This design was run with modified .lib files in place of the original ASAP7 PDK's. Gate delays, capacitances and power were changed (see the excerpt below), so these are not the results of the original ASAP7. The PDK's .lef, .gds and wire RC files are unchanged.

## config.mk

```make
export PLATFORM = asap7
export DESIGN_NAME = sha256_block_core
export DESIGN_NICKNAME = d
export VERILOG_FILES = /design/src/rtl/sha256_pkg.sv /design/src/rtl/sha256_msg_schedule.sv /design/src/rtl/sha256_block_core.sv
export SDC_FILE = /design/constraint.sdc
export NUM_CORES = 2
export LEC_CHECK = 0
export BUFFER_PORTS_ARGS = -buffer_cell BUFx2_ASAP7_75t_R
export CAP_MARGIN = 20
export CORE_AREA = 1 1 58 58.2
export CORNER = WC
export DETAILED_ROUTE_END_ITERATION = 6
export DIE_AREA = 0 0 59 59.2
export GPL_ROUTABILITY_DRIVEN = 0
export SYNTH_ARGS = -nofsm -noshare
export SYNTH_HDL_FRONTEND = slang
export SYNTH_SLANG_ARGS = --single-unit
export TNS_END_PERCENT = 20
export WC_NLDM_LIB_FILES = /design/modified/asap7sc7p5t_AO_RVT_SS_nldm_211120.lib /design/modified/asap7sc7p5t_INVBUF_RVT_SS_nldm_220122.lib /design/modified/asap7sc7p5t_OA_RVT_SS_nldm_211120.lib /design/modified/asap7sc7p5t_SIMPLE_RVT_SS_nldm_211120.lib /design/modified/asap7sc7p5t_SEQ_RVT_SS_nldm_220123.lib
```

## constraint.sdc

```tcl
# times in ps, capacitances in fF
create_clock -name clock -period 6420 [get_ports clock]
set_clock_uncertainty 10 [all_clocks]
set_input_delay 642 -clock clock [delete_from_list [all_inputs] [get_ports clock]]
set_output_delay 642 -clock clock [all_outputs]
set_load 2 [all_outputs]
```

## src/rtl/sha256_pkg.sv

```systemverilog
`default_nettype none
// ============================================================================
// sha256_pkg : SHA-256 constants, state encoding and round helper functions
// Revision   : 1.0
// ============================================================================
package sha256_pkg;

    typedef enum logic [1:0] {
        ST_IDLE   = 2'd0,
        ST_ROUNDS = 2'd1,
        ST_FINAL  = 2'd2
    } state_t;

    // Element 0 sits in the most significant word, so H0 lands in digest[255:224].
    typedef logic [0:7][31:0] hash_t;

    typedef struct packed {
        logic [31:0] a;
        logic [31:0] b;
        logic [31:0] c;
        logic [31:0] d;
        logic [31:0] e;
        logic [31:0] f;
        logic [31:0] g;
        logic [31:0] h;
    } work_t;

    localparam hash_t H_INIT = {
        32'h6a09e667, 32'hbb67ae85, 32'h3c6ef372, 32'ha54ff53a,
        32'h510e527f, 32'h9b05688c, 32'h1f83d9ab, 32'h5be0cd19
    };

    localparam logic [31:0] K [0:63] = '{
        32'h428a2f98, 32'h71374491, 32'hb5c0fbcf, 32'he9b5dba5,
        32'h3956c25b, 32'h59f111f1, 32'h923f82a4, 32'hab1c5ed5,
        32'hd807aa98, 32'h12835b01, 32'h243185be, 32'h550c7dc3,
        32'h72be5d74, 32'h80deb1fe, 32'h9bdc06a7, 32'hc19bf174,
        32'he49b69c1, 32'hefbe4786, 32'h0fc19dc6, 32'h240ca1cc,
        32'h2de92c6f, 32'h4a7484aa, 32'h5cb0a9dc, 32'h76f988da,
        32'h983e5152, 32'ha831c66d, 32'hb00327c8, 32'hbf597fc7,
        32'hc6e00bf3, 32'hd5a79147, 32'h06ca6351, 32'h14292967,
        32'h27b70a85, 32'h2e1b2138, 32'h4d2c6dfc, 32'h53380d13,
        32'h650a7354, 32'h766a0abb, 32'h81c2c92e, 32'h92722c85,
        32'ha2bfe8a1, 32'ha81a664b, 32'hc24b8b70, 32'hc76c51a3,
        32'hd192e819, 32'hd6990624, 32'hf40e3585, 32'h106aa070,
        32'h19a4c116, 32'h1e376c08, 32'h2748774c, 32'h34b0bcb5,
        32'h391c0cb3, 32'h4ed8aa4a, 32'h5b9cca4f, 32'h682e6ff3,
        32'h748f82ee, 32'h78a5636f, 32'h84c87814, 32'h8cc70208,
        32'h90befffa, 32'ha4506ceb, 32'hbef9a3f7, 32'hc67178f2
    };

    function automatic logic [31:0] rotr(input logic [31:0] x, input int unsigned n);
        return (x >> n) | (x << (32 - n));
    endfunction

    function automatic logic [31:0] big_sigma0(input logic [31:0] x);
        return rotr(x, 2) ^ rotr(x, 13) ^ rotr(x, 22);
    endfunction

    function automatic logic [31:0] big_sigma1(input logic [31:0] x);
        return rotr(x, 6) ^ rotr(x, 11) ^ rotr(x, 25);
    endfunction

    function automatic logic [31:0] small_sigma0(input logic [31:0] x);
        return rotr(x, 7) ^ rotr(x, 18) ^ (x >> 3);
    endfunction

    function automatic logic [31:0] small_sigma1(input logic [31:0] x);
        return rotr(x, 17) ^ rotr(x, 19) ^ (x >> 10);
    endfunction

    function automatic logic [31:0] ch(input logic [31:0] e, input logic [31:0] f,
                                       input logic [31:0] g);
        return (e & f) ^ (~e & g);
    endfunction

    function automatic logic [31:0] maj(input logic [31:0] a, input logic [31:0] b,
                                        input logic [31:0] c);
        return (a & b) ^ (a & c) ^ (b & c);
    endfunction

    function automatic work_t round_step(input work_t v, input logic [31:0] k,
                                         input logic [31:0] w);
        logic [31:0] t1;
        logic [31:0] t2;
        work_t       r;
        t1  = v.h + big_sigma1(v.e) + ch(v.e, v.f, v.g) + k + w;
        t2  = big_sigma0(v.a) + maj(v.a, v.b, v.c);
        r.h = v.g;
        r.g = v.f;
        r.f = v.e;
        r.e = v.d + t1;
        r.d = v.c;
        r.c = v.b;
        r.b = v.a;
        r.a = t1 + t2;
        return r;
    endfunction

endpackage
`default_nettype wire

```

## src/rtl/sha256_msg_schedule.sv

```systemverilog
`default_nettype none
// ============================================================================
// sha256_msg_schedule : 16-word sliding message window, emits Wt..Wt+R-1
// Revision            : 1.0
// ============================================================================
module sha256_msg_schedule
    import sha256_pkg::*;
#(
    parameter int ROUNDS_PER_CYCLE = 1
) (
    input  logic                               clock,
    input  logic                               reset,
    input  logic                               load_en,
    input  logic                               advance,
    input  logic [511:0]                       plain,
    output logic [ROUNDS_PER_CYCLE-1:0][31:0]  wt
);

    logic [31:0] win     [0:15];
    logic [31:0] win_adv [0:15];
    logic [31:0] new0;

    // win[0] always holds W[t]; the appended word is W[t+16].
    assign new0 = small_sigma1(win[14]) + win[9] + small_sigma0(win[1]) + win[0];

    generate
        if (ROUNDS_PER_CYCLE == 2) begin : g_two
            logic [31:0] new1;
            assign new1 = small_sigma1(win[15]) + win[10] + small_sigma0(win[2]) + win[1];
            always_comb begin
                for (int i = 0; i < 14; i++) begin
                    win_adv[i] = win[i + 2];
                end
                win_adv[14] = new0;
                win_adv[15] = new1;
            end
        end else begin : g_one
            always_comb begin
                for (int i = 0; i < 15; i++) begin
                    win_adv[i] = win[i + 1];
                end
                win_adv[15] = new0;
            end
        end
    endgenerate

    always_ff @(posedge clock) begin
        if (reset) begin
            for (int i = 0; i < 16; i++) begin
                win[i] <= '0;
            end
        end else if (load_en) begin
            for (int i = 0; i < 16; i++) begin
                win[i] <= plain[511 - 32*i -: 32];
            end
        end else if (advance) begin
            for (int i = 0; i < 16; i++) begin
                win[i] <= win_adv[i];
            end
        end
    end

    generate
        for (genvar j = 0; j < ROUNDS_PER_CYCLE; j++) begin : g_wt
            assign wt[j] = win[j];
        end
    endgenerate

endmodule
`default_nettype wire

```

## src/rtl/sha256_block_core.sv

```systemverilog
`default_nettype none
// ============================================================================
// sha256_block_core : iterative single-block SHA-256 compression engine
// Revision          : 1.0
// ============================================================================
module sha256_block_core
    import sha256_pkg::*;
#(
    parameter int ROUNDS_PER_CYCLE = 1
) (
    input  logic         clock,
    input  logic         reset,
    input  logic [511:0] plain,
    input  logic         load,
    output logic         empty,
    output logic [255:0] digest,
    output logic         ready
);

    localparam logic [5:0] STEP      = 6'(ROUNDS_PER_CYCLE);
    localparam logic [5:0] LAST_STEP = 6'(64 - ROUNDS_PER_CYCLE);

    state_t                             state;
    state_t                             state_next;
    logic [5:0]                         count;
    work_t                              work;
    work_t                              work_next;
    work_t                              stage [0:ROUNDS_PER_CYCLE];
    hash_t                              work_words;
    hash_t                              final_sum;
    logic [ROUNDS_PER_CYCLE-1:0][31:0]  wt;
    logic                               accept;
    logic                               advance;

    assign accept  = (state == ST_IDLE) && load;
    assign advance = (state == ST_ROUNDS);

    sha256_msg_schedule #(
        .ROUNDS_PER_CYCLE (ROUNDS_PER_CYCLE)
    ) u_sched (
        .clock   (clock),
        .reset   (reset),
        .load_en (accept),
        .advance (advance),
        .plain   (plain),
        .wt      (wt)
    );

    always_ff @(posedge clock) begin
        if (reset) begin
            state <= ST_IDLE;
        end else begin
            state <= state_next;
        end
    end

    always_comb begin
        state_next = state;
        case (state)
            ST_IDLE:   if (load) state_next = ST_ROUNDS;
            ST_ROUNDS: if (count == LAST_STEP) state_next = ST_FINAL;
            ST_FINAL:  state_next = ST_IDLE;
            default:   state_next = ST_IDLE;
        endcase
    end

    // Rounds performed in one clock are chained combinationally.
    assign stage[0] = work;
    generate
        for (genvar j = 0; j < ROUNDS_PER_CYCLE; j++) begin : g_round
            assign stage[j + 1] = round_step(stage[j], K[count + 6'(j)], wt[j]);
        end
    endgenerate
    assign work_next = stage[ROUNDS_PER_CYCLE];

    assign work_words = hash_t'(work);
    always_comb begin
        for (int i = 0; i < 8; i++) begin
            final_sum[i] = H_INIT[i] + work_words[i];
        end
    end

    always_ff @(posedge clock) begin
        if (reset) begin
            work   <= '0;
            count  <= '0;
            digest <= '0;
            ready  <= 1'b0;
            empty  <= 1'b1;
        end else begin
            case (state)
                ST_IDLE: begin
                    if (load) begin
                        work  <= work_t'(H_INIT);
                        count <= '0;
                        ready <= 1'b0;
                        empty <= 1'b0;
                    end
                end
                ST_ROUNDS: begin
                    work  <= work_next;
                    count <= count + STEP;
                end
                ST_FINAL: begin
                    digest <= final_sum;
                    ready  <= 1'b1;
                    empty  <= 1'b1;
                end
                default: begin
                    empty <= 1'b1;
                end
            endcase
        end
    end

endmodule
`default_nettype wire

```

## asap7_excerpts/config.mk

```make
# Excerpt of asap7/config.mk
# The design's config.mk overrides what is set with ?=.
export DONT_USE_CELLS          = *x1p*_ASAP7* *xp*_ASAP7*
export DONT_USE_CELLS          += SDF* ICG*
export PLACE_DENSITY ?= 0.60
export MIN_ROUTING_LAYER       ?= M2
export MIN_CLK_ROUTING_LAYER   ?= M4
export MAX_ROUTING_LAYER       ?= M7
```

## asap7_excerpts/tech.lef

```lef
# Excerpt of asap7/lef/asap7_tech_1x_201209.lef
LAYER M1
  TYPE ROUTING ;
  DIRECTION VERTICAL ;
  PITCH 0.036 ;
  WIDTH 0.018 ;
END M1
LAYER M2
  TYPE ROUTING ;
  DIRECTION HORIZONTAL ;
  WIDTH 0.018 ;
  PITCH 0.045 0.036 ;
END M2
LAYER M3
  TYPE ROUTING ;
  DIRECTION VERTICAL ;
  PITCH 0.036 ;
  WIDTH 0.018 ;
END M3
LAYER M4
  TYPE ROUTING ;
  DIRECTION HORIZONTAL ;
  PITCH 0.048 ;
  WIDTH 0.024 ;
END M4
LAYER M5
  TYPE ROUTING ;
  DIRECTION VERTICAL ;
  PITCH 0.048 ;
  WIDTH 0.024 ;
END M5
LAYER M6
  TYPE ROUTING ;
  DIRECTION HORIZONTAL ;
  PITCH 0.064 ;
  WIDTH 0.032 ;
END M6
LAYER M7
  TYPE ROUTING ;
  DIRECTION VERTICAL ;
  PITCH 0.064 ;
  WIDTH 0.032 ;
  TYPE ROUTING ;
  DIRECTION VERTICAL ;
END M7
# Excerpt of asap7/lef/asap7sc7p5t_28_R_1x_220121a.lef
SITE asap7sc7p5t
  CLASS CORE ;
  SIZE 0.054 BY 0.270 ;
END asap7sc7p5t
```

## asap7_excerpts/setRC.tcl

```tcl
# Excerpt of asap7/setRC.tcl
# Resistance in kohm and capacitance in fF, per um of wire. Final timing uses extracted values instead.
set_layer_rc -layer M2 -resistance 4.62311E-02 -capacitance 1.84542E-01
set_layer_rc -layer M3 -resistance 3.63251E-02 -capacitance 1.53955E-01
set_layer_rc -layer M4 -resistance 2.03083E-02 -capacitance 1.89434E-01
set_layer_rc -layer M5 -resistance 1.93005E-02 -capacitance 1.71593E-01
set_layer_rc -layer M6 -resistance 1.18619E-02 -capacitance 1.76146E-01
set_layer_rc -layer M7 -resistance 1.25311E-02 -capacitance 1.47030E-01
set_wire_rc -signal -resistance 3.23151E-02 -capacitance 1.73323E-01
set_wire_rc -clock -resistance 5.13971E-02 -capacitance 1.44549E-01
```

## asap7_excerpts/modified/cells.lib

```liberty
/* modified .lib (not the original values) */
/* An excerpt, not the whole library; the values are the modified ones that the flow read. It holds,
   for a selection of cell families, the type with the most instances after synthesis. Some cells of
   the worst setup path after synthesis are included. Some of that path's arcs have their delay
   table, with only the index points near the path's slews and loads. Where several tables fit an
   arc's edges, the slowest sets its delay; tables that set no delay on this path are left out. The
   other tables are samples, cut to their first index points. All files have the units and
   conditions of the first. Everything else is left out. */
/* /design/modified/asap7sc7p5t_AO_RVT_SS_nldm_211120.lib (modified) */
library (asap7sc7p5t_AO_RVT_SS_nldm_211120) {
  delay_model : table_lookup;
  capacitive_load_unit (1,ff);
  leakage_power_unit : "1pW";
  time_unit : "1ps";
  voltage_unit : "1V";
  nom_voltage : 0.63;
  lu_table_template (delay_template_7x7_x1) {
    variable_1 : input_net_transition;
    variable_2 : total_output_net_capacitance;
  }
  cell (AO21x1_ASAP7_75t_R) {
    area : 0.08748;
    leakage_power () {
      value : 3781.5;
    }
    pin (Y) {
      direction : output;
      function : "(A1 * A2) + (B)";
      max_capacitance : 46.08;
    }
    pin (A1) {
      direction : input;
      capacitance : 0.391025;
      rise_capacitance : 0.391025;
      fall_capacitance : 0.385366;
    }
    pin (A2) {
      direction : input;
      capacitance : 0.401472;
      rise_capacitance : 0.401291;
      fall_capacitance : 0.401472;
    }
    pin (B) {
      direction : input;
      capacitance : 0.402147;
      rise_capacitance : 0.399259;
      fall_capacitance : 0.402147;
    }
  }
  cell (AO221x1_ASAP7_75t_R) {
    area : 0.1458;
    pin (Y) {
      direction : output;
      function : "(A1 * A2) + (B1 * B2) + (C)";
      max_capacitance : 46.08;
      timing () {
        related_pin : "B1";
        timing_sense : positive_unate;
        timing_type : combinational;
        when : "(A1 * !A2 * B2 * !C)";
        cell_fall (delay_template_7x7_x1) {
          index_1 ("10, 20, 40");
          index_2 ("0.72, 1.44");
          values ( \
            "61.6095, 69.5719", \
            "64.8801, 72.8589", \
            "72.7137, 80.6889" \
          );
        }
      }
    }
    pin (A1) {
      direction : input;
      capacitance : 0.332238;
      rise_capacitance : 0.330082;
      fall_capacitance : 0.332238;
    }
    pin (A2) {
      direction : input;
      capacitance : 0.307548;
      rise_capacitance : 0.306857;
      fall_capacitance : 0.307548;
    }
    pin (B1) {
      direction : input;
      capacitance : 0.367579;
      rise_capacitance : 0.367494;
      fall_capacitance : 0.367579;
    }
    pin (B2) {
      direction : input;
      capacitance : 0.342806;
      rise_capacitance : 0.342806;
      fall_capacitance : 0.339697;
    }
    pin (C) {
      direction : input;
      capacitance : 0.3404;
      rise_capacitance : 0.337216;
      fall_capacitance : 0.3404;
    }
  }
}
/* /design/modified/asap7sc7p5t_INVBUF_RVT_SS_nldm_220122.lib (modified) */
library (asap7sc7p5t_INVBUF_RVT_SS_nldm_211120) {
  lu_table_template (delay_template_7x7_x1) {
    variable_1 : input_net_transition;
    variable_2 : total_output_net_capacitance;
  }
  power_lut_template (power_template_7x7_x1) {
    variable_1 : input_transition_time;
    variable_2 : total_output_net_capacitance;
  }
  cell (BUFx2_ASAP7_75t_R) {
    area : 0.0729;
    leakage_power () {
      value : 2395.09;
    }
    pin (Y) {
      direction : output;
      function : "A";
      max_capacitance : 92.16;
      timing () {
        related_pin : "A";
        timing_sense : positive_unate;
        timing_type : combinational;
        cell_fall (delay_template_7x7_x1) {
          index_1 ("20, 40, 80");
          index_2 ("1.44, 2.88, 5.76, 11.52");
          values ( \
            "46.8009, 53.4019, 64.6202, 85.2131", \
            "56.7847, 63.3966, 74.5703, 94.9496", \
            "72.5423, 79.5924, 91.1961, 111.901" \
          );
        }
      }
      internal_power () {
        related_pin : "A";
        rise_power (power_template_7x7_x1) {
          index_1 ("5, 10, 20");
          index_2 ("1.44, 2.88, 5.76");
          values ( \
            "0.102701, 0.107378, 0.111039", \
            "0.101281, 0.105802, 0.109502", \
            "0.098157, 0.101988, 0.105894" \
          );
        }
      }
    }
    pin (A) {
      direction : input;
      capacitance : 0.42546;
      rise_capacitance : 0.42546;
      fall_capacitance : 0.425355;
    }
  }
  cell (INVx1_ASAP7_75t_R) {
    area : 0.04374;
    leakage_power () {
      value : 1046.59;
    }
    pin (Y) {
      direction : output;
      function : "!A";
      max_capacitance : 46.08;
      timing () {
        related_pin : "A";
        timing_sense : negative_unate;
        timing_type : combinational;
        cell_rise (delay_template_7x7_x1) {
          index_1 ("20, 40, 80");
          index_2 ("2.88, 5.76");
          values ( \
            "49.2502, 80.1417", \
            "62.0017, 92.9826", \
            "83.8723, 118.505" \
          );
        }
      }
    }
    pin (A) {
      direction : input;
      capacitance : 0.497739;
      rise_capacitance : 0.497739;
      fall_capacitance : 0.497176;
    }
  }
}
/* /design/modified/asap7sc7p5t_OA_RVT_SS_nldm_211120.lib (modified) */
library (asap7sc7p5t_OA_RVT_SS_nldm_211120) {
  lu_table_template (delay_template_7x7_x1) {
    variable_1 : input_net_transition;
    variable_2 : total_output_net_capacitance;
  }
  cell (OA21x2_ASAP7_75t_R) {
    area : 0.10206;
    leakage_power () {
      value : 4067.96;
    }
    pin (Y) {
      direction : output;
      function : "(A1 * B) + (A2 * B)";
      max_capacitance : 92.16;
      timing () {
        related_pin : "A1";
        timing_sense : positive_unate;
        timing_type : combinational;
        cell_rise (delay_template_7x7_x1) {
          index_1 ("20, 40");
          index_2 ("1.44, 2.88");
          values ( \
            "56.9927, 66.3604", \
            "67.5898, 76.9246" \
          );
        }
      }
    }
    pin (A1) {
      direction : input;
      capacitance : 0.497615;
      rise_capacitance : 0.493081;
      fall_capacitance : 0.497615;
    }
    pin (A2) {
      direction : input;
      capacitance : 0.526636;
      rise_capacitance : 0.526636;
      fall_capacitance : 0.525881;
    }
    pin (B) {
      direction : input;
      capacitance : 0.51566;
      rise_capacitance : 0.51566;
      fall_capacitance : 0.509781;
    }
  }
}
/* /design/modified/asap7sc7p5t_SIMPLE_RVT_SS_nldm_211120.lib (modified) */
library (asap7sc7p5t_SIMPLE_RVT_SS_nldm_211120) {
  lu_table_template (delay_template_7x7_x1) {
    variable_1 : input_net_transition;
    variable_2 : total_output_net_capacitance;
  }
  power_lut_template (power_template_7x7_x1) {
    variable_1 : input_transition_time;
    variable_2 : total_output_net_capacitance;
  }
  cell (AND3x1_ASAP7_75t_R) {
    area : 0.08748;
    leakage_power () {
      value : 3045.76;
    }
    pin (Y) {
      direction : output;
      function : "(A * B * C)";
      max_capacitance : 46.08;
      timing () {
        related_pin : "C";
        timing_sense : positive_unate;
        timing_type : combinational;
        cell_rise (delay_template_7x7_x1) {
          index_1 ("40, 80");
          index_2 ("0.72, 1.44, 2.88");
          values ( \
            "50.3052, 57.4946, 69.9648", \
            "57.7563, 65.147, 77.9515" \
          );
        }
      }
    }
    pin (A) {
      direction : input;
      capacitance : 0.411501;
      rise_capacitance : 0.410285;
      fall_capacitance : 0.411501;
    }
    pin (B) {
      direction : input;
      capacitance : 0.38335;
      rise_capacitance : 0.38335;
      fall_capacitance : 0.376488;
    }
    pin (C) {
      direction : input;
      capacitance : 0.382757;
      rise_capacitance : 0.382757;
      fall_capacitance : 0.374569;
    }
  }
  cell (FAx1_ASAP7_75t_R) {
    area : 0.20412;
    leakage_power () {
      value : 4253.62;
    }
    pin (CON) {
      direction : output;
      function : "(!A * !B) + (!A * !CI) + (!B * !CI)";
      max_capacitance : 46.08;
      timing () {
        related_pin : "B";
        timing_sense : negative_unate;
        timing_type : combinational;
        when : "(!A * CI)";
        cell_rise (delay_template_7x7_x1) {
          index_1 ("20, 40");
          index_2 ("0.72, 1.44");
          values ( \
            "63.4878, 80.7165", \
            "74.2838, 91.5023" \
          );
        }
      }
    }
    pin (SN) {
      direction : output;
      function : "(A * B * !CI) + (A * !B * CI) + (!A * B * CI) + (!A * !B * !CI)";
      max_capacitance : 46.08;
    }
    pin (A) {
      direction : input;
      capacitance : 1.09292;
      rise_capacitance : 1.09292;
      fall_capacitance : 1.09078;
    }
    pin (B) {
      direction : input;
      capacitance : 1.19585;
      rise_capacitance : 1.19519;
      fall_capacitance : 1.19585;
    }
    pin (CI) {
      direction : input;
      capacitance : 0.907465;
      rise_capacitance : 0.904475;
      fall_capacitance : 0.907465;
    }
  }
  cell (NAND2x1_ASAP7_75t_R) {
    area : 0.08748;
    leakage_power () {
      value : 1886.82;
    }
    pin (Y) {
      direction : output;
      function : "(!A) + (!B)";
      max_capacitance : 46.08;
      timing () {
        related_pin : "B";
        timing_sense : negative_unate;
        timing_type : combinational;
        cell_fall (delay_template_7x7_x1) {
          index_1 ("20, 40, 80");
          index_2 ("1.44, 2.88, 5.76");
          values ( \
            "18.7069, 25.5665, 39.2329", \
            "24.4732, 33.0391, 47.0142", \
            "31.8264, 43.6712, 61.1878" \
          );
        }
      }
    }
    pin (A) {
      direction : input;
      capacitance : 0.832409;
      rise_capacitance : 0.832409;
      fall_capacitance : 0.803178;
    }
    pin (B) {
      direction : input;
      capacitance : 0.832;
      rise_capacitance : 0.831917;
      fall_capacitance : 0.832;
    }
  }
  cell (NOR2x1_ASAP7_75t_R) {
    area : 0.08748;
    leakage_power () {
      value : 1555.41;
    }
    pin (Y) {
      direction : output;
      function : "(!A * !B)";
      max_capacitance : 46.08;
      timing () {
        related_pin : "A";
        timing_sense : negative_unate;
        timing_type : combinational;
        cell_rise (delay_template_7x7_x1) {
          index_1 ("5, 10, 20");
          index_2 ("0.72, 1.44");
          values ( \
            "18.8253, 25.103", \
            "21.0287, 27.3529", \
            "24.843, 31.2144" \
          );
        }
      }
    }
    pin (A) {
      direction : input;
      capacitance : 0.611133;
      rise_capacitance : 0.59351;
      fall_capacitance : 0.611133;
    }
    pin (B) {
      direction : input;
      capacitance : 0.621175;
      rise_capacitance : 0.621175;
      fall_capacitance : 0.620055;
    }
  }
  cell (OR3x1_ASAP7_75t_R) {
    area : 0.08748;
    leakage_power () {
      value : 2163.13;
    }
    pin (Y) {
      direction : output;
      function : "(A) + (B) + (C)";
      max_capacitance : 46.08;
      timing () {
        related_pin : "A";
        timing_sense : positive_unate;
        timing_type : combinational;
        cell_rise (delay_template_7x7_x1) {
          index_1 ("5, 10, 20");
          index_2 ("0.72, 1.44, 2.88");
          values ( \
            "20.4058, 25.5754, 35.4813", \
            "22.2558, 27.4507, 37.4033", \
            "25.945, 31.1124, 40.9518" \
          );
        }
      }
    }
    pin (A) {
      direction : input;
      capacitance : 0.378934;
      rise_capacitance : 0.378934;
      fall_capacitance : 0.378423;
    }
    pin (B) {
      direction : input;
      capacitance : 0.352523;
      rise_capacitance : 0.347973;
      fall_capacitance : 0.352523;
    }
    pin (C) {
      direction : input;
      capacitance : 0.352883;
      rise_capacitance : 0.346718;
      fall_capacitance : 0.352883;
    }
  }
  cell (XNOR2x1_ASAP7_75t_R) {
    area : 0.17496;
    pin (Y) {
      direction : output;
      function : "(A * B) + (!A * !B)";
      max_capacitance : 46.08;
      timing () {
        related_pin : "B";
        timing_sense : positive_unate;
        timing_type : combinational;
        when : "A";
        cell_fall (delay_template_7x7_x1) {
          index_1 ("10, 20, 40, 80");
          index_2 ("0.72, 1.44, 2.88");
          values ( \
            "48.7503, 55.4367, 67.596", \
            "55.1958, 61.8894, 74.0279", \
            "67.0629, 73.6941, 85.8357", \
            "83.943, 90.7421, 103.218" \
          );
        }
      }
    }
    pin (A) {
      direction : input;
      capacitance : 1.08662;
      rise_capacitance : 1.0773;
      fall_capacitance : 1.08662;
    }
    pin (B) {
      direction : input;
      capacitance : 1.0935;
      rise_capacitance : 1.089;
      fall_capacitance : 1.0935;
    }
  }
  cell (XNOR2x2_ASAP7_75t_R) {
    area : 0.16038;
    leakage_power () {
      value : 6986.31;
    }
    pin (Y) {
      direction : output;
      function : "(A * B) + (!A * !B)";
      max_capacitance : 92.16;
      internal_power () {
        related_pin : "B";
        when : "!A";
        rise_power (power_template_7x7_x1) {
          index_1 ("5, 10, 20");
          index_2 ("1.44, 2.88, 5.76");
          values ( \
            "0.352974, 0.35801, 0.362885", \
            "0.349744, 0.354674, 0.359568", \
            "0.346558, 0.351517, 0.356435" \
          );
        }
      }
    }
    pin (A) {
      direction : input;
      capacitance : 0.703709;
      rise_capacitance : 0.703074;
      fall_capacitance : 0.703709;
    }
    pin (B) {
      direction : input;
      capacitance : 0.669857;
      rise_capacitance : 0.669857;
      fall_capacitance : 0.603445;
    }
  }
}
/* /design/modified/asap7sc7p5t_SEQ_RVT_SS_nldm_220123.lib (modified) */
library (asap7sc7p5t_SEQ_RVT_SS_nldm_220123) {
  lu_table_template (delay_template_7x7) {
    variable_1 : input_net_transition;
    variable_2 : total_output_net_capacitance;
  }
  power_lut_template (passive_power_template_7x1) {
    variable_1 : input_transition_time;
  }
  cell (DFFHQNx1_ASAP7_75t_R) {
    area : 0.2916;
    leakage_power () {
      value : 6737.23;
    }
    pin (QN) {
      direction : output;
      function : "IQN";
      max_capacitance : 46.08;
      timing () {
        related_pin : "CLK";
        timing_sense : non_unate;
        timing_type : rising_edge;
        cell_fall (delay_template_7x7) {
          index_1 ("5, 10");
          index_2 ("0.72, 1.44, 2.88");
          values ( \
            "123.409, 138.28, 161.69", \
            "126.654, 141.518, 164.95" \
          );
        }
      }
    }
    pin (CLK) {
      direction : input;
      capacitance : 0.312647;
      rise_capacitance : 0.312597;
      fall_capacitance : 0.312647;
      internal_power () {
        when : "(!D * !QN)";
        fall_power (passive_power_template_7x1) {
          index_1 ("5, 10");
          values ( \
            "0.34299, 0.341391" \
          );
        }
      }
    }
    pin (D) {
      direction : input;
      capacitance : 0.367308;
      rise_capacitance : 0.367308;
      fall_capacitance : 0.36306;
    }
    ff (IQN,IQNN) {
      clocked_on : "CLK";
      next_state : "!D";
    }
  }
}
```

The following results are with the modified .lib, not the original.
# Yosys cells after proc, flatten, opt, wreduce, memory -nomap -nowiden
# Memory sizes are Yosys's and may differ from the RTL's.
# Cells that the tools add are included.
dict set report word_totals {
  register_bits 522
  wordCells 162
  ram_bits 512
  mem_bits_ro 2048
  latchBits 0
  in_bits 515
  mem_count 2
}
# name depth width read_ports rd_ports_with_merged_regs write_ports line_no
set mem_list {}
lappend mem_list {{(no name shown)} 64 32 1 0 0 sha256_block_core.sv:71} ;# assign stage[j + 1] = round_step(stage[j], K[count + 6'(j)], wt[j]);
lappend mem_list {u_sched.win 16 32 16 0 16 sha256_msg_schedule.sv:19} ;# logic [31:0] win [0:15];
dict set report classes {
  muxes 53
  n_reduce_logical 8
  bitwise_logic 61
  shift 0
  div 0
  mul 0
  magnitude_cmp 1
  n_eq_ne 5
  n_addsub 19
}
# cell n
set op_table {}
lappend op_table {{2-to-1 mux 32 bit} 34}
lappend op_table {{case mux 256 bit (2 select lines)} 1}
lappend op_table {{adder 32 bit} 10}
lappend op_table {{bitwise XOR 32 bit} 9}
lappend op_table {{2-to-1 mux 256 bit} 1}
lappend op_table {{bitwise AND 32 bit} 5}
lappend op_table {{adder 31 x 32 -> 32 bit, first input constant} 3}
lappend op_table {{adder 32 bit, first input constant} 3}
lappend op_table {{adder 29 x 32 -> 32 bit, first input constant} 1}
lappend op_table {{adder 30 x 32 -> 32 bit, first input constant} 1}
lappend op_table {{NOT 32 bit} 1}
lappend op_table {{bitwise OR 1 bit} 32}
lappend op_table {{bitwise OR 10 x 32 -> 32 bit} 1}
lappend op_table {{bitwise OR 13 x 32 -> 32 bit} 1}
lappend op_table {{bitwise OR 14 x 32 -> 32 bit} 1}
lappend op_table {{bitwise OR 15 x 32 -> 32 bit} 1}
lappend op_table {{bitwise OR 19 x 32 -> 32 bit} 1}
lappend op_table {{bitwise OR 21 x 32 -> 32 bit} 1}
lappend op_table {{bitwise OR 25 x 32 -> 32 bit} 1}
lappend op_table {{bitwise OR 26 x 32 -> 32 bit} 1}
lappend op_table {{bitwise OR 30 x 32 -> 32 bit} 1}
lappend op_table {{bitwise OR 7 x 32 -> 32 bit} 1}
lappend op_table {{bitwise XOR 32 x 22 -> 32 bit} 1}
lappend op_table {{bitwise XOR 32 x 29 -> 32 bit} 1}
lappend op_table {{other kinds (19)} 34}

# Depth between registers and ports, before layout
dict set report logic_depth {
  depth_word 9
  ltp_mapped 40
  depth_no_buf 35
}

# Modules after synthesis
# From an unflattened synthesis, not the netlist that was laid out.
dict set report hier_totals {
  hier_cells 8173
  area_unflattened_um2 1004.052
}
# module seq_area_each_um2 cells_each area_per_inst_um2 n_inst
set by_module_without_submodules {}
lappend by_module_without_submodules {sha256_block_core 152.215 4504 559.187 1}
lappend by_module_without_submodules {sha256_msg_schedule 149.299 3669 444.865 1}

# Worst setup path after synthesis
# Ideal clock, no wire load.
dict set report synth_path {
  path_type {register to register}
  startpoint {register count[4]}
  endpoint {register work, in the netlist stage[223]}
  stages_incl_launch_ff 34
  required_ps 6350.8
  slack_ps 3364.6
  t_arrival_ps 2986.2
  setup_ps 59.2
  n_path_buf 3
  path_cell_list {DFFHQNx1 > BUFx2 > INVx1 > BUFx2 > NAND2x1 > AO21x1 > AO21x1 > OA21x2 > OA211x2 > BUFx2 > FAx1 > FAx1 > INVx1 > FAx1 > OR2x2 > MAJx2 > MAJx2 > MAJx2 > OA211x2 > XOR2x2 > INVx1 > FAx1 > XOR2x2 > AND3x1 > OA211x2 > OA21x2 > AO21x1 > AOI21x1 > MAJx2 > OA21x2 > AO221x1 > MAJx2 > XNOR2x1 > OAI22x1}
}
dict set report synth_via {
  elab_chain_len 8
}
# item line_no
set synth_lines {}
lappend synth_lines {{start: declaration} sha256_block_core.sv:25} ;# logic [5:0] count;
lappend synth_lines {{start signal: assignment} sha256_block_core.sv:102} ;# count <= count + STEP;
lappend synth_lines {{NOT 6 -> 7 bit (implied by the code)} sha256_block_core.sv:71}
lappend synth_lines {{memory read (64 x 32 bit)} --}
lappend synth_lines {{2-to-1 mux 32 bit (implied by the code) (2 in series)} sha256_block_core.sv:71}
lappend synth_lines {{adder 32 bit (2 in series)} sha256_pkg.sv:87} ;# t1 = v.h + big_sigma1(v.e) + ch(v.e, v.f, v.g) + k + w;
lappend synth_lines {{adder 32 bit} sha256_pkg.sv:96} ;# r.a = t1 + t2;
lappend synth_lines {{case mux 256 bit (2 select lines)} sha256_block_core.sv:91} ;# case (state)
lappend synth_lines {{end signal: assignment} sha256_block_core.sv:94} ;# work <= work_t'(H_INIT);
lappend synth_lines {{end signal: assignment} sha256_block_core.sv:101} ;# work <= work_next;
lappend synth_lines {{end: declaration} sha256_block_core.sv:26} ;# work_t work;
# No other way between the ends. The select of a mux whose other input is x is not followed.
# A chain may end at the register's enable or synchronous reset.

# Worst setup path after layout
dict set report layout_path {
  startpoint {register count[2]}
  endpoint {register work, in the netlist stage[223]}
}
# The elaborated chain is that of the path after synthesis.

# Cells and area after synthesis, for the excerpt's cell types
# cell n total_area_um2
set synth_cells_by_type {}
lappend synth_cells_by_type {BUFx2 1048 76.399}
lappend synth_cells_by_type {INVx1 1040 45.490}
lappend synth_cells_by_type {DFFHQNx1 1034 301.514}
lappend synth_cells_by_type {AO21x1 662 57.912}
lappend synth_cells_by_type {OA21x2 443 45.213}
lappend synth_cells_by_type {XNOR2x2 418 67.039}
lappend synth_cells_by_type {NAND2x1 381 33.330}
lappend synth_cells_by_type {AND3x1 365 31.930}
lappend synth_cells_by_type {AO221x1 286 41.699}
lappend synth_cells_by_type {NOR2x1 258 22.570}
lappend synth_cells_by_type {FAx1 195 39.803}
lappend synth_cells_by_type {OR3x1 138 12.072}
lappend synth_cells_by_type {XNOR2x1 7 1.225}
lappend synth_cells_by_type {{types not in the excerpt (33)} 1496 192.850}
lappend synth_cells_by_type {total 7771 969.045}

# Worst setup path after synthesis, arc by arc
# Ideal clock, no wire load.
dict set report synth_path_start {
  path_type {register to register}
  launch_clock_arrival_ps 0.0
}
# cell arc edge_in_out input_transition_ps fanout output_load_fF cell_delay_ps out_arrival_ps
set synth_path_arcs {}
lappend synth_path_arcs {DFFHQNx1 CLK->QN rise->fall 0.0 1 0.43 114.1 114.1}
lappend synth_path_arcs {BUFx2 A->Y fall->fall 47.8 9 4.48 72.8 186.9}
lappend synth_path_arcs {INVx1 A->Y fall->rise 42.7 9 4.30 78.9 265.8}
lappend synth_path_arcs {BUFx2 A->Y rise->rise 115.0 10 4.32 90.2 356.0}
lappend synth_path_arcs {NAND2x1 B->Y rise->fall 55.7 7 3.50 40.5 396.5}
lappend synth_path_arcs {AO21x1 A2->Y fall->fall 49.2 1 0.40 55.4 451.9}
lappend synth_path_arcs {AO21x1 A2->Y fall->fall 19.0 1 0.51 45.1 497.0}
lappend synth_path_arcs {OA21x2 B->Y fall->fall 20.5 1 0.47 44.6 541.6}
lappend synth_path_arcs {OA211x2 A2->Y fall->fall 23.9 1 0.43 79.8 621.4}
lappend synth_path_arcs {BUFx2 A->Y fall->fall 31.3 1 1.20 51.3 672.7}
lappend synth_path_arcs {FAx1 B->CON fall->rise 20.0 1 1.09 72.4 745.1}
lappend synth_path_arcs {FAx1 CON->SN rise->fall 140.5 1 1.20 84.9 830.0}
lappend synth_path_arcs {{(+12 left out)} -- -- -- -- -- -- --}
lappend synth_path_arcs {XOR2x2 B->Y fall->rise 143.8 4 1.88 147.4 2306.9}
lappend synth_path_arcs {AND3x1 C->Y rise->rise 49.4 2 0.71 51.9 2358.8}
lappend synth_path_arcs {OA211x2 C->Y rise->rise 25.1 2 0.81 66.6 2425.4}
lappend synth_path_arcs {OA21x2 A1->Y rise->rise 29.6 2 1.02 59.4 2484.8}
lappend synth_path_arcs {AO21x1 A1->Y rise->rise 27.3 2 1.45 50.8 2535.6}
lappend synth_path_arcs {AOI21x1 A1->Y rise->fall 39.7 2 1.27 35.1 2570.7}
lappend synth_path_arcs {MAJx2 C->Y fall->fall 38.2 2 1.07 88.3 2659.0}
lappend synth_path_arcs {OA21x2 A1->Y fall->fall 37.8 3 1.57 72.2 2731.2}
lappend synth_path_arcs {AO221x1 B1->Y fall->fall 30.3 1 0.57 67.3 2798.5}
lappend synth_path_arcs {MAJx2 C->Y fall->fall 30.3 1 1.09 84.6 2883.1}
lappend synth_path_arcs {XNOR2x1 B->Y fall->fall 35.8 1 0.87 66.0 2949.1}
lappend synth_path_arcs {OAI22x1 B1->Y fall->rise 38.0 1 0.37 37.1 2986.2}
dict set report synth_capture {
  t_arrival_ps 2986.2
  required_ps 6350.8
  slack_ps 3364.6
}

The following results are with the modified .lib, not the original.
==> results by group <==
Detailed routing
  – Vias per cell: 8.526
  – Per-cell routed wire length: 3.801 µm
  – 1st-iter DRT viols: 2,219
  – Post-Route WL: 32,240 µm
  – DRC viols: 0
  – Final ANT Viol Nets: 0
  – Total number of vias: 72,330
  – TritonRoute pass-1 iters: 5

Timing
  – Fmax: 291.0 MHz
  – Slew @ Worst Pin: 303.3 ps
  – Slew Limit Fails: 0
  – TNS Setup: 0 ps
  – Final Cycle Share: 53.53%
  – WHS: 131.3 ps
  – RSZ-0062 raised after global routing: no
  – Slew margin rel.: 5.219%
  – Final setup viols: 0
  – Final min period: 3437 ps
  – Hold Vio Cnt, Final: 0

Floorplanning
  – Die X-Extent: 59 µm
  – Die Area: 0.003493 mm²
  – Row count: 211
  – Initial core utilization: 29.86%
  – Area of the core: 0.003246 mm²
  – IO Pins: 773
  – Die Height: 59.20 µm

Min path
  – Beginning of the worst hold path: u_sched.win[0][172]
  – Hold Crit Class: flop to flop

Critical path
  – Data required, critical path: 6542 ps
  – RR Startpoint: count[2]
  – Crit Path Category: flop to flop
  – Startpoint types: flop
  – Worst setup path startpoint: count[2]
  – Critical Path AT: 3559 ps
  – Critical Path Max Stage Delay: 298 ps
  – Setup crit end kind: flop
  – Critical path's slowest cell: DFFHQNx3
  – Worst path most repeated cell: FAx1
  – CP Max Fanout: 35

CTS
  – Root Buffer: BUFx16f
  – H-tree level count: 3
  – Num CTS Buffers: 67
  – Post-CTS setup buffer count: 0
  – CTS clk-pin slew, worst paths: 28 ps
  – Cts hold-fix bufs: 0
  – Clk sinks: 1,034
  – Clock Latency Late Sink: 202 ps
  – Max Root-Sink Buffers: 3
  – TritonCTS clock tree: done
  – Resized Gates After CTS: 0

Global route
  – Number of global-route vias before repair: 61,020
  – GR Layer Usage M2: 24.20%
  – GRT Overall Usage: 10.58%
  – First-pass GRT wire length: 43,740 µm
  – GRT overflow: 0
  – Largest net degree at the start of global routing: 106
  – GR peak layer: M2
  – M3 Use GR: 20.64%
  – M4 usage: 5.383%

Job
  – Max Cap Viol: 0

Yosys
  – Netlist cell types: 46
  – Synth Cell Area: 969.0 µm²
  – Synth Register Bits: 1,034
  – Fraction of registers with async set/reset: 0%
  – Post-Syn Instances: 7,771
  – Mean Syn Cell Area: 0.1247 µm²
  – Syn_nets: 8,481
  – Synthesis Warnings: 1
  – Main flop type after synthesis: DFFHQNx1
  – Register area share after synthesis: 31.11%

Place
  – Placed instance count: 8,339
  – PortBufs: 772
  – Dpl cell area: 988.6 µm²
  – HPWL after detailed placement: 25,480 µm

Layout
  – Most common cell after layout, fill and taps aside: INVx1
  – Area delta synth->final: 6.059%
  – N_diodes: 0
  – Commonest non-fill, non-tap cells in the layout: 1,031 x INVx1, 1,026 x DFFHQNx1, 797 x BUFx2, 662 x AO21x1, 443 x OA21x2
  – Non-filler instance count after layout: 8,483
  – Share of cells above drive strength 1: 36.24%
  – # nets final: 8,505
  – Post-route cell area: 0.001028 mm²

Status
  – Status: complete, no violations
[worst max-delay path: cells and delay by family (launching register included)]
kind | cells | cell delay (ps)
AO/OA/AOI/OAI | 14 | 951
XOR/XNOR | 3 | 396
adder cells (fa/ha/maj) | 7 | 1053
buffers and inverters | 5 | 378
flip-flops | 1 | 298
AND/OR/NAND/NOR | 4 | 272
[worst paths after layout]
kind | endpoint | slack, ps | cells after the start
worst max-delay path | stage[223] | 2983 | 33
worst min-delay path | u_sched.win[0][172] | 131 | 1
worst max register to register | stage[223] | 2983 | 33
worst min register to register | u_sched.win[0][172] | 131 | 1
[per-stage QoR]
| stage | util, % | setup slack, ps |
|---|---|---|
| after global placement | 30.46 | 3026 |
| final | 31.67 | 2983 |
| after detailed placement | 30.46 | 3011 |
| after CTS | 31.60 | 2992 |
| after floorplan | - | 3365 |
| after global routing | 31.67 | 2870 |
[flip-flops by register name, summed over array words and instances, names as in the netlist]
name	flops
stage	256
count	6
u_sched.win	512
state	2
ready	1
digest	256
empty	1
[cells by family (layout without fill, tap and decap cells)]
logic type,after synthesis,in the layout,synth area share (%)
xor+xnor,609,609,10.09
flops,1034,1034,31.11
simple gates,1485,1485,13.67
compound gates,2236,2236,26.78
buf+inv,2093,2170,12.62
fa+ha+maj,314,314,5.719
[cell usage after synthesis, types with 4 or more instances]
cell type  number  area share [%]
NOR3x1         14            0.23
OR3x1         138             1.2
AOI221x1        8            0.17
AO32x1         44            0.53
NAND2x1       381             3.4
AO221x1       286             4.3
AOI22x1        10            0.15
AO21x1        662             6.0
AND4x1         33            0.35
AND5x1          9            0.11
OR2x2          83            0.75
XNOR2x1         7            0.13
OR4x1          13            0.14
OAI21x1        58            0.70
AO22x1         14            0.19
AO31x2          8            0.19
OA221x2         4           0.096
AO222x2         7            0.13
BUFx2        1048             7.9
OA22x2          7            0.11
OA21x2        443             4.7
OA211x2       214             2.6
OR5x1           6           0.072
XNOR2x2       418             6.9
NOR2x1        258             2.3
OAI22x1       335             5.0
AND3x1        365             3.3
AOI211x1       15            0.27
OA31x2         11            0.25
AND2x2        179             1.6
OA222x2         7            0.13
NAND3x1         6           0.099
XOR2x2        183             3.0
AOI21x1        91             1.1
DFFHQNx1     1034              31
FAx1          195             4.1
INVx1        1040             4.7
MAJx2         119             1.6
AO211x2         6            0.14
[routing by layer]
layer | share of wire [%] | routed length [µm] | vias up
M1 | - | - | 25300
M3 | 46 | 14880 | 6174
M5 | 2.2 | 720 | 40
M7 | 0.025 | 8 | -
M4 | 16 | 5238 | 567
M2 | 35 | 11370 | 40240
M6 | 0.056 | 18 | 2
[final cells by class]
type                    instances  area (µm²)
clock buffers                  83       31.20
clock inverters                39       5.832
fillers                     14520        2218
inverters                    1042       45.90
multi-input cells            4644       545.4
flip-flops and latches       1034       301.7
well taps                     635       18.52
repair buffers               1006       79.21
Power is left out: the tool's default activity adds up to more than one toggle a clock period on the data nets, which glitch-free logic cannot reach.
